**config.mk**
```make
export PLATFORM = ihp-sg13g2
export DESIGN_NAME = mmc3_scanline_irq
export DESIGN_NICKNAME = d
export VERILOG_FILES = /design/src/rtl/coolgirl_pkg.sv /design/src/rtl/a12_edge_filter.sv /design/src/rtl/mmc3_scanline_irq.sv
export SDC_FILE = /design/constraint.sdc
export NUM_CORES = 1
export LEC_CHECK = 0
export ABC_CLOCK_PERIOD_IN_PS = 2830
export BUFFER_PORTS_ARGS = -buffer_cell sg13g2_buf_2
export CAP_MARGIN = 20
export CORE_MARGIN = 24
export CORE_UTILIZATION = 55
export CTS_BUF_LIST = sg13g2_buf_8 sg13g2_buf_16
export DETAILED_ROUTE_END_ITERATION = 16
export MAX_ROUTING_LAYER = Metal4
export PLACE_DENSITY = 0.79
export SLEW_MARGIN = 10
export SYNTH_ARGS = -nofsm -noshare
export SYNTH_HDL_FRONTEND = slang
export SYNTH_SLANG_ARGS = --single-unit
export TNS_END_PERCENT = 5
```
**constraint.sdc**
```tcl
create_clock -name m2 -period 2.83 [get_ports m2]
set_input_delay 0.566 -clock m2 [delete_from_list [all_inputs] [get_ports m2]]
set_output_delay 0.566 -clock m2 [all_outputs]
set_load 0.01 [all_outputs]
```
**src/rtl/coolgirl_pkg.sv**
```systemverilog
// Shared constants for the mapper IRQ logic: register selects, filter defaults,
// and the saturating counter helper used by the A12 low-time filter.
package coolgirl_pkg;

  localparam logic [1:0] REG_IRQ_LATCH   = 2'd0;
  localparam logic [1:0] REG_IRQ_RELOAD  = 2'd1;
  localparam logic [1:0] REG_IRQ_DISABLE = 2'd2;
  localparam logic [1:0] REG_IRQ_ENABLE  = 2'd3;

  localparam int         A12_LOW_CYCLES_DEFAULT = 3;
  localparam logic [3:0] LOW_CNT_MAX            = 4'd15;

  function automatic logic [3:0] sat_inc4(input logic [3:0] value);
    if (value == LOW_CNT_MAX) begin
      return value;
    end else begin
      return value + 4'd1;
    end
  endfunction

endpackage

```
**src/rtl/a12_edge_filter.sv**
```systemverilog
// Synchronizes PPU A12 into the m2 domain and emits a one-cycle scanline clock
// on rises that follow a long enough low period (rejects sprite-fetch toggles).
module a12_edge_filter
  import coolgirl_pkg::*;
#(
  parameter int SYNC_STAGES    = 2,
  parameter int A12_LOW_CYCLES = A12_LOW_CYCLES_DEFAULT
) (
  input  logic m2,
  input  logic rst_n,
  input  logic enable,
  input  logic ppu_a12,
  output logic clk_ev
);

  localparam logic [3:0] LOW_THRESH = 4'(A12_LOW_CYCLES);

  logic [SYNC_STAGES-1:0] sync_r;
  logic                   a12_prev_r;
  logic [3:0]             low_cnt_r;
  logic                   a12_s;

  assign a12_s  = sync_r[SYNC_STAGES-1];
  assign clk_ev = a12_s & ~a12_prev_r & (low_cnt_r >= LOW_THRESH);

  // Synchronizer chain, edge history and low-time counter
  always_ff @(posedge m2 or negedge rst_n) begin
    if (!rst_n) begin
      sync_r     <= '0;
      a12_prev_r <= 1'b0;
      low_cnt_r  <= 4'd0;
    end else if (!enable) begin
      sync_r     <= '0;
      a12_prev_r <= 1'b0;
      low_cnt_r  <= 4'd0;
    end else begin
      sync_r     <= {sync_r[SYNC_STAGES-2:0], ppu_a12};
      a12_prev_r <= a12_s;
      low_cnt_r  <= a12_s ? 4'd0 : sat_inc4(low_cnt_r);
    end
  end

endmodule

```
**src/rtl/mmc3_scanline_irq.sv**
```systemverilog
// MMC3-style scanline IRQ: a filtered A12 rise clocks an 8-bit down counter
// reloaded from a CPU latch; reaching zero with IRQs enabled raises a sticky irq.
module mmc3_scanline_irq
  import coolgirl_pkg::*;
#(
  parameter int SYNC_STAGES    = 2,
  parameter int A12_LOW_CYCLES = A12_LOW_CYCLES_DEFAULT,
  parameter bit NEW_STYLE      = 1'b1
) (
  input  logic       m2,
  input  logic       rst_n,
  input  logic       enable,
  input  logic       ppu_a12,
  input  logic       wr_stb,
  input  logic [1:0] reg_sel,
  input  logic [7:0] wr_data,
  output logic       irq,
  output logic [7:0] counter
);

  logic [7:0] latch_r, counter_r;
  logic       reload_r, irq_en_r, irq_r;
  logic [7:0] latch_s, counter_s, ev_cnt_s;
  logic       reload_s, irq_en_s, irq_s;
  logic       clk_ev_s, ev_load_s, armed_s, irq_set_s;

  a12_edge_filter #(
    .SYNC_STAGES   (SYNC_STAGES),
    .A12_LOW_CYCLES(A12_LOW_CYCLES)
  ) u_filter (
    .m2     (m2),
    .rst_n  (rst_n),
    .enable (enable),
    .ppu_a12(ppu_a12),
    .clk_ev (clk_ev_s)
  );

  assign ev_load_s = (counter_r == 8'd0) || reload_r;
  assign ev_cnt_s  = ev_load_s ? latch_r : (counter_r - 8'd1);
  // Old-style parts only fire when zero is freshly reached or reloaded
  assign armed_s   = NEW_STYLE ? 1'b1 : ((counter_r != 8'd0) || reload_r);
  assign irq_set_s = clk_ev_s && irq_en_r && (ev_cnt_s == 8'd0) && armed_s;

  // Next state: scanline event first, then any CPU write overrides its fields
  always_comb begin
    latch_s   = latch_r;
    counter_s = counter_r;
    reload_s  = reload_r;
    irq_en_s  = irq_en_r;
    irq_s     = irq_r;
    if (clk_ev_s) begin
      counter_s = ev_cnt_s;
      reload_s  = 1'b0;
      irq_s     = irq_r | irq_set_s;
    end else begin
      counter_s = counter_r;
    end
    if (wr_stb) begin
      case (reg_sel)
        REG_IRQ_LATCH: latch_s = wr_data;
        REG_IRQ_RELOAD: begin
          counter_s = 8'd0;
          reload_s  = 1'b1;
        end
        REG_IRQ_DISABLE: begin
          irq_en_s = 1'b0;
          irq_s    = 1'b0;
        end
        REG_IRQ_ENABLE: irq_en_s = 1'b1;
        default: latch_s = latch_r;
      endcase
    end else begin
      latch_s = latch_r;
    end
  end

  // Counter, latch and IRQ state; a deselected mapper mode holds reset values
  always_ff @(posedge m2 or negedge rst_n) begin
    if (!rst_n) begin
      latch_r   <= 8'd0;
      counter_r <= 8'd0;
      reload_r  <= 1'b0;
      irq_en_r  <= 1'b0;
      irq_r     <= 1'b0;
    end else if (!enable) begin
      latch_r   <= 8'd0;
      counter_r <= 8'd0;
      reload_r  <= 1'b0;
      irq_en_r  <= 1'b0;
      irq_r     <= 1'b0;
    end else begin
      latch_r   <= latch_s;
      counter_r <= counter_s;
      reload_r  <= reload_s;
      irq_en_r  <= irq_en_s;
      irq_r     <= irq_s;
    end
  end

  assign irq     = irq_r;
  assign counter = counter_r;

endmodule

```
==> results of run 1 <==
## power by group through the flow
stage	sequential (mW)	clock, mW	combinational, mW
4_1_cts	0.515	0.223	0.0409
3_5_place_dp	0.519	0	0.0406
5_1_grt	0.515	0.237	0.0458
6_report	0.515	0.217	0.0410
2_1_floorplan	0.517	0	0.0226
3_3_place_gp	0.518	0	0.0390
## cell families after synthesis
| kind of cell | synth area share, % |
|---|---|
| compound gates | 15.07 |
| buf+inv | 3.374 |
| flops | 50.40 |
| mux | 2.297 |
| simple gates | 28.86 |
## cell usage after synthesis, drive strengths merged, types with 2 or more instances
cell,instances
dfrbpq,26
a221oi,3
mux2,3
and2,7
nand3,11
nand3b,2
o21ai,12
a21oi,22
nor3,9
nor4,4
or2,3
nand2b,11
buf,3
nand2,19
nor2,9
nand4,2
inv,9
## worst register-to-register path, stage delays in order (launching register included)
cell and delay, ns:
dfrbpq_1 0.23, nand2_2 0.09, a21oi_1 0.22, buf_1 0.22
a21oi_1 0.10, nor4_1 0.15
## per-layer routing
layer	vias up	GRT usage [%]	share of wire, %
Metal1	652	-	-
Metal2	570	12.27	54
Metal3	29	7.387	44
Metal4	0	0	2.8
Metal5	-	-	0
## state kept, by name, indices dropped and copies added, names as in the netlist
name / flops
counter: 8
irq: 1
irq_en_r: 1
latch_r: 8
reload_r: 1
u_filter.a12_prev_r: 1
u_filter.low_cnt_r: 4
u_filter.sync_r: 2
## how the worst min path moves through the flow
stage                        from            endpoint  slack (ns)  depth (start not counted)
3_3_place_gp   u_filter.sync_r[0]  u_filter.sync_r[1]        0.26                          1
3_5_place_dp   u_filter.sync_r[0]  u_filter.sync_r[1]        0.25                          1
2_1_floorplan  u_filter.sync_r[0]  u_filter.sync_r[1]        0.25                          1
5_1_grt        u_filter.sync_r[0]  u_filter.sync_r[1]        0.27                          1
6_report       u_filter.sync_r[0]  u_filter.sync_r[1]        0.26                          1
4_1_cts        u_filter.sync_r[0]  u_filter.sync_r[1]        0.26                          1
## final cells by class
type	instances	area, µm²
clock buffers	5	117.9
clock inverters	2	10.89
fillers	226	1462
inverters	9	48.99
multi-input cells	122	1168
flip-flops and latches	26	1274
repair buffers	31	266.7
==> run metrics, run 1 <==
status=finished, final reports clean; RSZ-0062 raised after global routing=no; cts hold-fix bufs=0; core area=approximately 4300 µm²; P per Cell Area=around 270 nW/µm²; share of layout cells above drive strength 1=18.97%; pins over their fanout limit=0; Achievable Freq=approximately 820 MHz; clock share of power=roughly 28%; area share of the largest cell type after synthesis=about half; Metal2 Routed Length=2394 µm; via count=approximately 1300; setup TNS=0 ns; most frequent cells in the layout=dfrbpq_1, buf_2, a21oi_1, nand2_1, o21ai_1; First DRT Iteration DRCs=86; CP endpoint=irq; DRT Pass-1 Iters=4; CTS max path bufs=2; Die Ht=115.8 µm; Critical Path RT=2.83 ns; Seq cells post-synth=26; GR Util All Layers=6.632%; CTS tree=done; Switching Share=14.77%; vias in the first global route=1268; Crit path largest cell delay=0.16 ns; Worst path most repeated cell=and2_1; post_cts resized=0; CP Class=input pin to register; setup ws final=around 1.6 ns; Critical R2R Launch=u_filter.low_cnt_r[0]; # H-tree levels=2; Crit Path Max Fanout=4; hpwl dp=roughly 3500 µm; DR WL Metal4=between 100 and 150 µm; Slowest-stage cell, CP=a221oi_1; skew final=around 0.0020 ns; first-pass GRT wire length=7545 µm; Die Area=13410 µm²; Final Cycle Share=a little over two fifths; clk root buf=buf_8; DRC viols=0; worst hold margin=~0.26 ns; Hold Crit Class=register to register; most common cell after layout, fill and taps aside=dfrbpq_1; finished layout cell area=around 2900 µm²; Yosys warnings=1; TAP cells=0; Sw Pwr=about 0.11 mW; grt ovf=0; Final Net Count=210; syn avg cell area=15.80 µm²; P_int=between 0.6 and 0.7 mW; CP Cell Sequence=buf_2 > nand3b_1 > and2_1 > and2_1 > nand4_1 > a221oi_1; pin slew with the least headroom to its limit=0.2369 ns; Die Width=roughly 120 µm; Crit. path cell count=6; ANT nets after route=0; starting density of the core=between 50% and 60%; Distinct cells, synth=28; sequential share of power=66.6%; max_cap viols=0; CP Capture Type=register; Seq/Total Area, Yosys=between 50% and 60%; worst skew pair latency=approximately 0.14 ns; Synth area leader=dfrbpq_1; Primary FF master, synth=dfrbpq_1; dominant cells by area after synthesis=dfrbpq_1, a21oi_1, nand2_1; Clock Pin Slew Worst Setup and Hold Paths=~0.030 ns; Worst setup SP type=input pin; final hold violations=0; reg2reg path depth=5; Max Slew Vio Count=0; Max VDD drop=about 2.1 mV; fin cells=just under 200; WL per Instance=about 23 µm; cell family with most CP delay=simple AND/OR/NAND/NOR gates; DR vias/cell=roughly 6.4; critical path arrival=roughly 1.2 ns; GPL Wtd Cong=~0.60; Final Core Density=66.37%; min cycle time layout=between 1 and 1.5 ns; Design Power=0.7731 mW; Syn Inst Count=160; Synthesized Nets=about 180; Buf/Inv on CP=1; cts bufs inserted=5; initial antenna violation count=0; pin count of the biggest net entering global routing=9; Rel. slew slack=roughly nine tenths; Final Setup Violations=0; Worst Setup SP=reg_sel[0]; reg2reg setup slack=around 1.7 ns; number of clock sinks=26; Setup WS pre-CTS=around 1.5 ns; Area after DPL=roughly 2800 µm²; leakage power=approximately 100 nW; # Post-CTS Setup Buffers=0; Port Buf Inserts=23; final WL=between 4000 and 5000 µm; Combinational Power Share=5.3%; RR Endpoint=counter[4]; Ant. Diodes=0; mapped cell area=roughly 2500 µm²; number of I/O pins=24; Placed Cells=about 190; area grow syn2layout=14.21%; Metal3 WL post-DR=a little under 2000 µm; row cnt=17
Note: power is estimated with default switching activity, not from simulation.
==> inputs of run 2 (changes only) <==
ABC_AREA = 1   (was unset)
ABC_CLOCK_PERIOD_IN_PS = 1100   (was 2830)
CORE_UTILIZATION = 50   (was 55)
PLACE_DENSITY = 0.77   (was 0.79)
clock period = 1.1 ns   (was 2.83 ns; I/O delays follow)
==> run 2 against run 1 <==
The run now ends with setup timing unresolved. Register-to-register slack lost 1.9 ns. Final cell count grew 18%. Clock-buffer cell count is the same. Worst setup slack lost 1.9 ns. Wire length grew 3.5%. Clock power grew to 2.6 times the previous value. Via count grew 2.4%. Sequential power grew to 2.6 times the previous value. Final area grew 5.3%. Worst hold slack lost 0.042 ns. Largest power group unchanged.
==> run metrics, run 2 <==
fin cells=231 (+18%); most frequent cells in the layout=buf_1, inv_1, buf_2, dfrbpq_1; most common cell after layout, fill and taps aside=buf_1; skew final=0.004099 ns (+0.002103 ns); setup ws final=-0.2495 ns (-1.863 ns); DR WL Metal4=189 µm (+51%); Final Setup Violations=9 (+9); reg2reg setup slack=-0.25 ns (-1.92 ns); GPL Wtd Cong=0.6295 (+4.2%); Combinational Power Share=9.3% (+4.0 points); Slowest-stage cell, CP=dfrbpq_2; Switching Share=16.29% (+1.5 points); setup TNS=-1.376 ns (-1.376 ns); Die Width=117.5 µm (+1.5%); grt ovf=0 (unchanged); worst skew pair latency=0.14 ns (about the same); Critical Path RT=1.12 ns (-1.71 ns); pin count of the biggest net entering global routing=9 (unchanged); Seq/Total Area, Yosys=52.70% (+2.3 points); dominant cells by area after synthesis=dfrbpq_1, nand3_1, o21ai_1; Distinct cells, synth=17 (-39%); CP Class=register to register; P_int=1.751 mW (+170%); Synthesized Nets=182 (+4.0%); Hold Path Depth=3 (+2); max_cap viols=0 (unchanged); most common library cells after synthesis=inv_1, dfrbpq_1, nand2_1, nor2_1, nand3_1; Max Slew Vio Count=0 (unchanged); First DRT Iteration DRCs=78 (-9.3%); area grow syn2layout=25.83%; cts hold-fix bufs=0 (unchanged); syn avg cell area=14.47 µm² (-8.4%); footprint of the multi-input gates=997.9 µm² (-15%); Seq. cell area=1277 µm² (+0.28%); CP Cell Sequence=nor2_2 > nand3_1 > nor2b_2 > nand3_1 > nand2_2 > nand2_2 > buf_1 > nand2_1 > o21ai_1 > nor2_1 > nand2_1 > nor2_1 > nor2b_1 > nor2b_1; Seq cells post-synth=26 (unchanged); Achievable Freq=around 740 MHz; mapped cell area=2417 µm² (-4.4%); Final Net Count=246 (+17%); Die Area=13810 µm² (+3.0%); Die Ht=117.5 µm (+1.5%); WL per Instance=20.05 µm (-13%); Syn Inst Count=167 (+4.4%); clk root buf=buf_8; core area=4442 µm² (+2.1%); CTS max path bufs=2 (unchanged); clock share of power=26.6% (-1.5 points); reg2reg path depth=14 (+9); DR vias/cell=5.545 (-14%); row cnt=17 (unchanged); share of layout cells above drive strength 1=19.91% (+0.94 points); GR Util All Layers=6.754% (+0.12 points); sequential share of power=64.1% (-2.5 points); area share of the largest cell type after synthesis=52.70% (+2.3 points); Final Cycle Share=122.7%; Primary FF master, synth=dfrbpq_1; via count=1281 (+2.4%); CTS tree=done; Synth area leader=dfrbpq_1; starting density of the core=54.41% (-3.7 points); RSZ-0062 raised after global routing=yes; Yosys warnings=1 (unchanged); leakage power=106.7 nW (+1.7%); initial antenna violation count=0 (unchanged); failing checks=setup timing; Port Buf Inserts=23 (unchanged); Crit Path Max Fanout=7 (+3); Clock Pin Slew Worst Setup and Hold Paths=0.03 ns (about the same); Rel. slew slack=87.98% (-2.6 points); DRC viols=0 (unchanged); Metal2 Routed Length=2339 µm (-2.3%); Metal3 WL post-DR=2103 µm (+7.6%); Ant. Diodes=0 (unchanged); fill count=212 (-6.2%); number of I/O pins=24 (unchanged); vias in the first global route=1288 (+1.6%); final hold violations=0 (unchanged); pins over their fanout limit=0 (unchanged); first-pass GRT wire length=7689 µm (+1.9%); P per Cell Area=687.9 nW/µm² (+160%); Crit path largest cell delay=0.18 ns (+0.02 ns); # H-tree levels=2 (unchanged); final WL=4632 µm (+3.5%); count leader, synth=inv_1; Sw Pwr=0.3408 mW (+200%); Max VDD drop=7.917 mV (+280%); pin slew with the least headroom to its limit=0.3014 ns (+0.06449 ns); CP Capture Type=register; number of clock sinks=26 (unchanged); hpwl dp=3619 µm (+3.3%); Worst setup SP type=register; Hold Crit Class=input pin to register; min cycle time layout=1.349 ns; cts bufs inserted=5 (unchanged); TAP cells=0 (unchanged); ANT nets after route=0 (unchanged); Placed Cells=221 (+18%); status=complete, but fails checks; critical path arrival=1.37 ns (+0.15 ns); DRT Pass-1 Iters=4 (unchanged)
==> run 2: cell types whose count changed in the layout (fill, tap and decap cells not counted), moves of 5 or more <==
cell and change:
a21oi_1 -14, and2_1 -7, buf_1 +26, inv_1 +18, nand2b_1 -8, nand3_1 +7, nor2_1 +11, o21ai_1 +5
==> run 2: final timing paths <==
path	start	endpoint
setup / recovery	counter[1]	irq
hold / removal	ppu_a12	u_filter.sync_r[0]
setup reg to reg	counter[1]	irq
hold reg to reg	u_filter.sync_r[0]	u_filter.sync_r[1]
max in group asynchronous	rst_n	latch_r[4]
min in group asynchronous	rst_n	u_filter.sync_r[0]
==> run 2: repair_timing <==
| item | CTS | global route |
|---|---|---|
| pin swaps | 9 | 6 |
| setup buffers | 2 | 1 |
| gates resized for setup | 1 | 5 |
| cloned | 0 | 0 |
| setup endpoints to repair | 9 | 10 |
==> run 2: final cells by class <==
type                    instances  share of cell area, %
multi-input cells             110                  32.82
inverters                      28                  5.072
repair buffers                 60                  15.87
clock buffers                   5                  3.878
flip-flops and latches         26                  42.00
clock inverters                 2                 0.3580
==> run 2: cells by family (layout without fill, tap and decap cells) <==
group | Yosys count | after routing | synth area share (%)
simple gates | 81 | 81 | 28.15
flops | 26 | 26 | 52.70
xor+xnor | 4 | 4 | 2.402
compound gates | 25 | 25 | 9.535
buf+inv | 31 | 95 | 7.207
==> run 2: per-layer routing <==
layer / part of all wire (%) / vias up / global-route usage, %
Metal5: 0 / - / -
Metal4: 4.1 / 0 / 0.06734
Metal3: 45 / 39 / 7.817
Metal2: 50 / 560 / 12.05
Metal1: - / 682 / -
==> run 2: power by group through the flow <==
stage | combinational [mW] | clock, mW | sequential [mW]
after detailed placement | 0.186 | 0 | 1.35
after global routing | 0.220 | 0.607 | 1.34
after CTS | 0.188 | 0.566 | 1.34
final | 0.194 | 0.557 | 1.34
after global placement | 0.178 | 0 | 1.35
after floorplan | 0.0997 | 0 | 1.35
==> run 2: critical path: cells and delay by family, from the launching register on <==
family                 cells  cell delay, ns
and+or+nand+nor           12            0.88
AOI/OAI and AO/OA          1            0.07
buffers and inverters      1            0.09
DFF                        1            0.18
==> run 2: stage by stage <==
stage | setup slack (ns) | util (%) | total power, mW | area, µm² | hold WS (ns)
after floorplan | -0.2244 | - | 1.451 | 2420 | 0.2412
after global placement | -0.1121 | 64.34 | 1.529 | 2858 | 0.2464
after detailed placement | -0.2085 | 64.34 | 1.538 | 2858 | 0.2510
after CTS | -0.1938 | 67.61 | 2.095 | 3003 | 0.2160
after global routing | -0.3735 | 68.46 | 2.171 | 3041 | 0.2193
final | -0.2495 | 68.46 | 2.092 | 3041 | 0.2223
==> inputs of run 3 (changes only) <==
CELL_PAD_IN_SITES_DETAIL_PLACEMENT = 2   (was unset)
CELL_PAD_IN_SITES_GLOBAL_PLACEMENT = 2   (was unset)
CORE_UTILIZATION = 32   (was 50)
PLACE_DENSITY = unset   (was 0.77)
PLACE_DENSITY_LB_ADDON = 0.1   (was unset)
==> run 3 against run 2 <==
Maximum frequency is 0.87% lower. Via count is 0.39% lower. Clock power is 2% higher. Flip-flop and latch count stayed put. Worst hold slack hardly changed. The flow still finishes with violations (setup timing). Highest routed layer unchanged. Sequential share of layout area is 0.42 points lower. Largest power group unchanged. Final area is 1.0% higher.
==> run metrics, run 3 (synthesis gave the netlist of run 2 again) <==
leakage power=264.5 nW (+150%); clk root buf=buf_8; Combinational Power Share=9.8% (+0.5 points); GPL Wtd Cong=0.6059 (-3.7%); grt ovf=0 (unchanged); DR WL Metal4=37 µm (-80%); CTS max path bufs=2 (unchanged); Clock Pin Slew Worst Setup and Hold Paths=0.03 ns (about the same); CP Capture Type=register; ANT nets after route=0 (unchanged); DRT Pass-1 Iters=4 (unchanged); Die Ht=134.9 µm (+15%); setup ws final=-0.2614 ns (-0.01191 ns); Hold Crit Class=input pin to register; final WL=5705 µm (+23%); RR Endpoint=counter[3]; row cnt=22 (+5); Switching Share=16.99% (+0.69 points); min cycle time layout=1.361 ns (+0.01191 ns); vias in the first global route=1441 (+12%); critical path arrival=1.37 ns (about the same); footprint of the multi-input gates=983.4 µm² (-1.5%); reg2reg setup slack=-0.26 ns (about the same); failing checks=setup timing; DR vias/cell=5.407 (-2.5%); P_int=1.755 mW (+0.21%); Critical R2R Launch=counter[0]; via count=1276 (-0.39%); skew final=0.001488 ns (-0.002610 ns); Final Cycle Share=123.8% (+1.1 points); Seq. cell area=1277 µm² (unchanged); number of clock sinks=26 (unchanged); hpwl dp=4599 µm (+27%); cts bufs inserted=5 (unchanged); Worst setup SP type=register; core area=7225 µm² (+63%); Ant. Diodes=0 (unchanged); cts hold-fix bufs=0 (unchanged); most common cell after layout, fill and taps aside=buf_1; final hold violations=0 (unchanged); TAP cells=0 (unchanged); Port Buf Inserts=23 (unchanged); Metal3 WL post-DR=2565 µm (+22%); Max Slew Vio Count=0 (unchanged); CP Class=register to register; pin count of the biggest net entering global routing=9 (unchanged); Critical Path RT=1.11 ns (about the same); Achievable Freq=734.5 MHz (-0.87%); worst skew pair latency=0.14 ns (about the same); most frequent cells in the layout=buf_1, inv_1, buf_2, dfrbpq_1; clock share of power=26.9% (+0.3 points); area grow syn2layout=27.10%; first-pass GRT wire length=9136 µm (+19%); share of layout cells above drive strength 1=19.49% (-0.42 points); DRC viols=0 (unchanged); reg2reg path depth=11 (-3); Final Net Count=251 (+2.0%); Area after DPL=2910 µm² (+1.8%); P per Cell Area=688.2 nW/µm² (about the same); Die Width=134.9 µm (+15%); Die Area=18200 µm² (+32%); Rel. slew slack=88.63% (+0.65 points); WL per Instance=24.17 µm (+21%); pins over their fanout limit=0 (unchanged); starting density of the core=33.45% (-21 points); Crit path largest cell delay=0.18 ns (about the same); RSZ-0062 raised after global routing=yes; Slowest-stage cell, CP=dfrbpq_2; Sw Pwr=0.3591 mW (+5.4%); setup TNS=-1.627 ns (-0.2505 ns); initial antenna violation count=0 (unchanged); # H-tree levels=2 (unchanged); CP endpoint=counter[3]; Metal2 Routed Length=3102 µm (+33%); sequential share of power=63.4% (-0.7 points); Worst Setup SP=counter[0]; Design Power=2.114 mW (+1.1%); Max VDD drop=11.17 mV (+41%); GR Util All Layers=6.303% (-0.45 points); Setup WS pre-CTS=-0.2499 ns (-0.04142 ns); finished layout cell area=3072 µm² (+1.0%); Crit Path Max Fanout=8 (+1); CTS tree=done; Final Setup Violations=9 (unchanged); First DRT Iteration DRCs=51 (-35%); pin slew with the least headroom to its limit=0.2852 ns (-0.01618 ns); CP Cell Sequence=nor2_2 > nand3_1 > nor2b_2 > nand3_1 > nand2_2 > nand2_2 > buf_1 > o21ai_1 > buf_1 > nor2_1 > nor3_1; status=complete, but fails checks; fill count=516 (+140%); number of I/O pins=24 (unchanged); max_cap viols=0 (unchanged)
run 3: cell count changes in the layout (fill, tap and decap cells not counted), sizes merged:
cell,change
buf,+5
run 3: stage by stage:
| step | std cells | hold WS [ns] | util, % |
|---|---|---|---|
| 2_1_floorplan | 167 | 0.2412 | - |
| 3_3_place_gp | 227 | 0.2451 | 40.28 |
| 3_5_place_dp | 227 | 0.2537 | 40.28 |
| 4_1_cts | 236 | 0.2166 | 42.29 |
| 5_1_grt | 236 | 0.2219 | 42.52 |
| 6_report | 236 | 0.2218 | 42.52 |
run 3: per-layer routing:
layer | track usage [%] | part of all wire (%)
Metal5 | - | 0
Metal4 | 0 | 0.65
Metal3 | 7.511 | 45
Metal2 | 11.04 | 54
run 3: worst min path at each step:
| stage | start | end | slack [ns] | cells past startpoint |
|---|---|---|---|---|
| floorplan | u_filter.sync_r[0] | u_filter.sync_r[1] | 0.24 | 2 |
| global placement | u_filter.sync_r[0] | u_filter.sync_r[1] | 0.25 | 2 |
| detailed placement | u_filter.sync_r[0] | u_filter.sync_r[1] | 0.25 | 2 |
| CTS | ppu_a12 | u_filter.sync_r[0] | 0.22 | 3 |
| global route | ppu_a12 | u_filter.sync_r[0] | 0.22 | 3 |
| finish | ppu_a12 | u_filter.sync_r[0] | 0.22 | 3 |
run 3: worst max-delay path: cells and delay by family, from the launching register on:
family	cells	cell delay (ns)
flops	1	0.18
simple gates	8	0.68
compound gates	1	0.15
buf+inv	2	0.21
run 3: final cells by class:
cell class / instances / area share [%]
clock inverters: 2 / 0.3544
flip-flops and latches: 26 / 41.58
multi-input cells: 110 / 32.01
clock buffers: 5 / 3.839
repair buffers: 65 / 17.25
inverters: 28 / 4.962
run 3: what timing repair did:
action / CTS / global route
pin swaps: 7 / 1
setup endpoints to repair: 9 / 10
gates resized for setup: 1 / 3
setup buffers: 2 / 0
run 3: power by group through the flow:
| stage | clock [mW] | sequential [mW] | combinational [mW] |
|---|---|---|---|
| 2_1_floorplan | 0 | 1.35 | 0.0997 |
| 3_3_place_gp | 0 | 1.35 | 0.190 |
| 3_5_place_dp | 0 | 1.35 | 0.201 |
| 4_1_cts | 0.588 | 1.34 | 0.208 |
| 5_1_grt | 0.620 | 1.34 | 0.237 |
| 6_report | 0.568 | 1.34 | 0.206 |
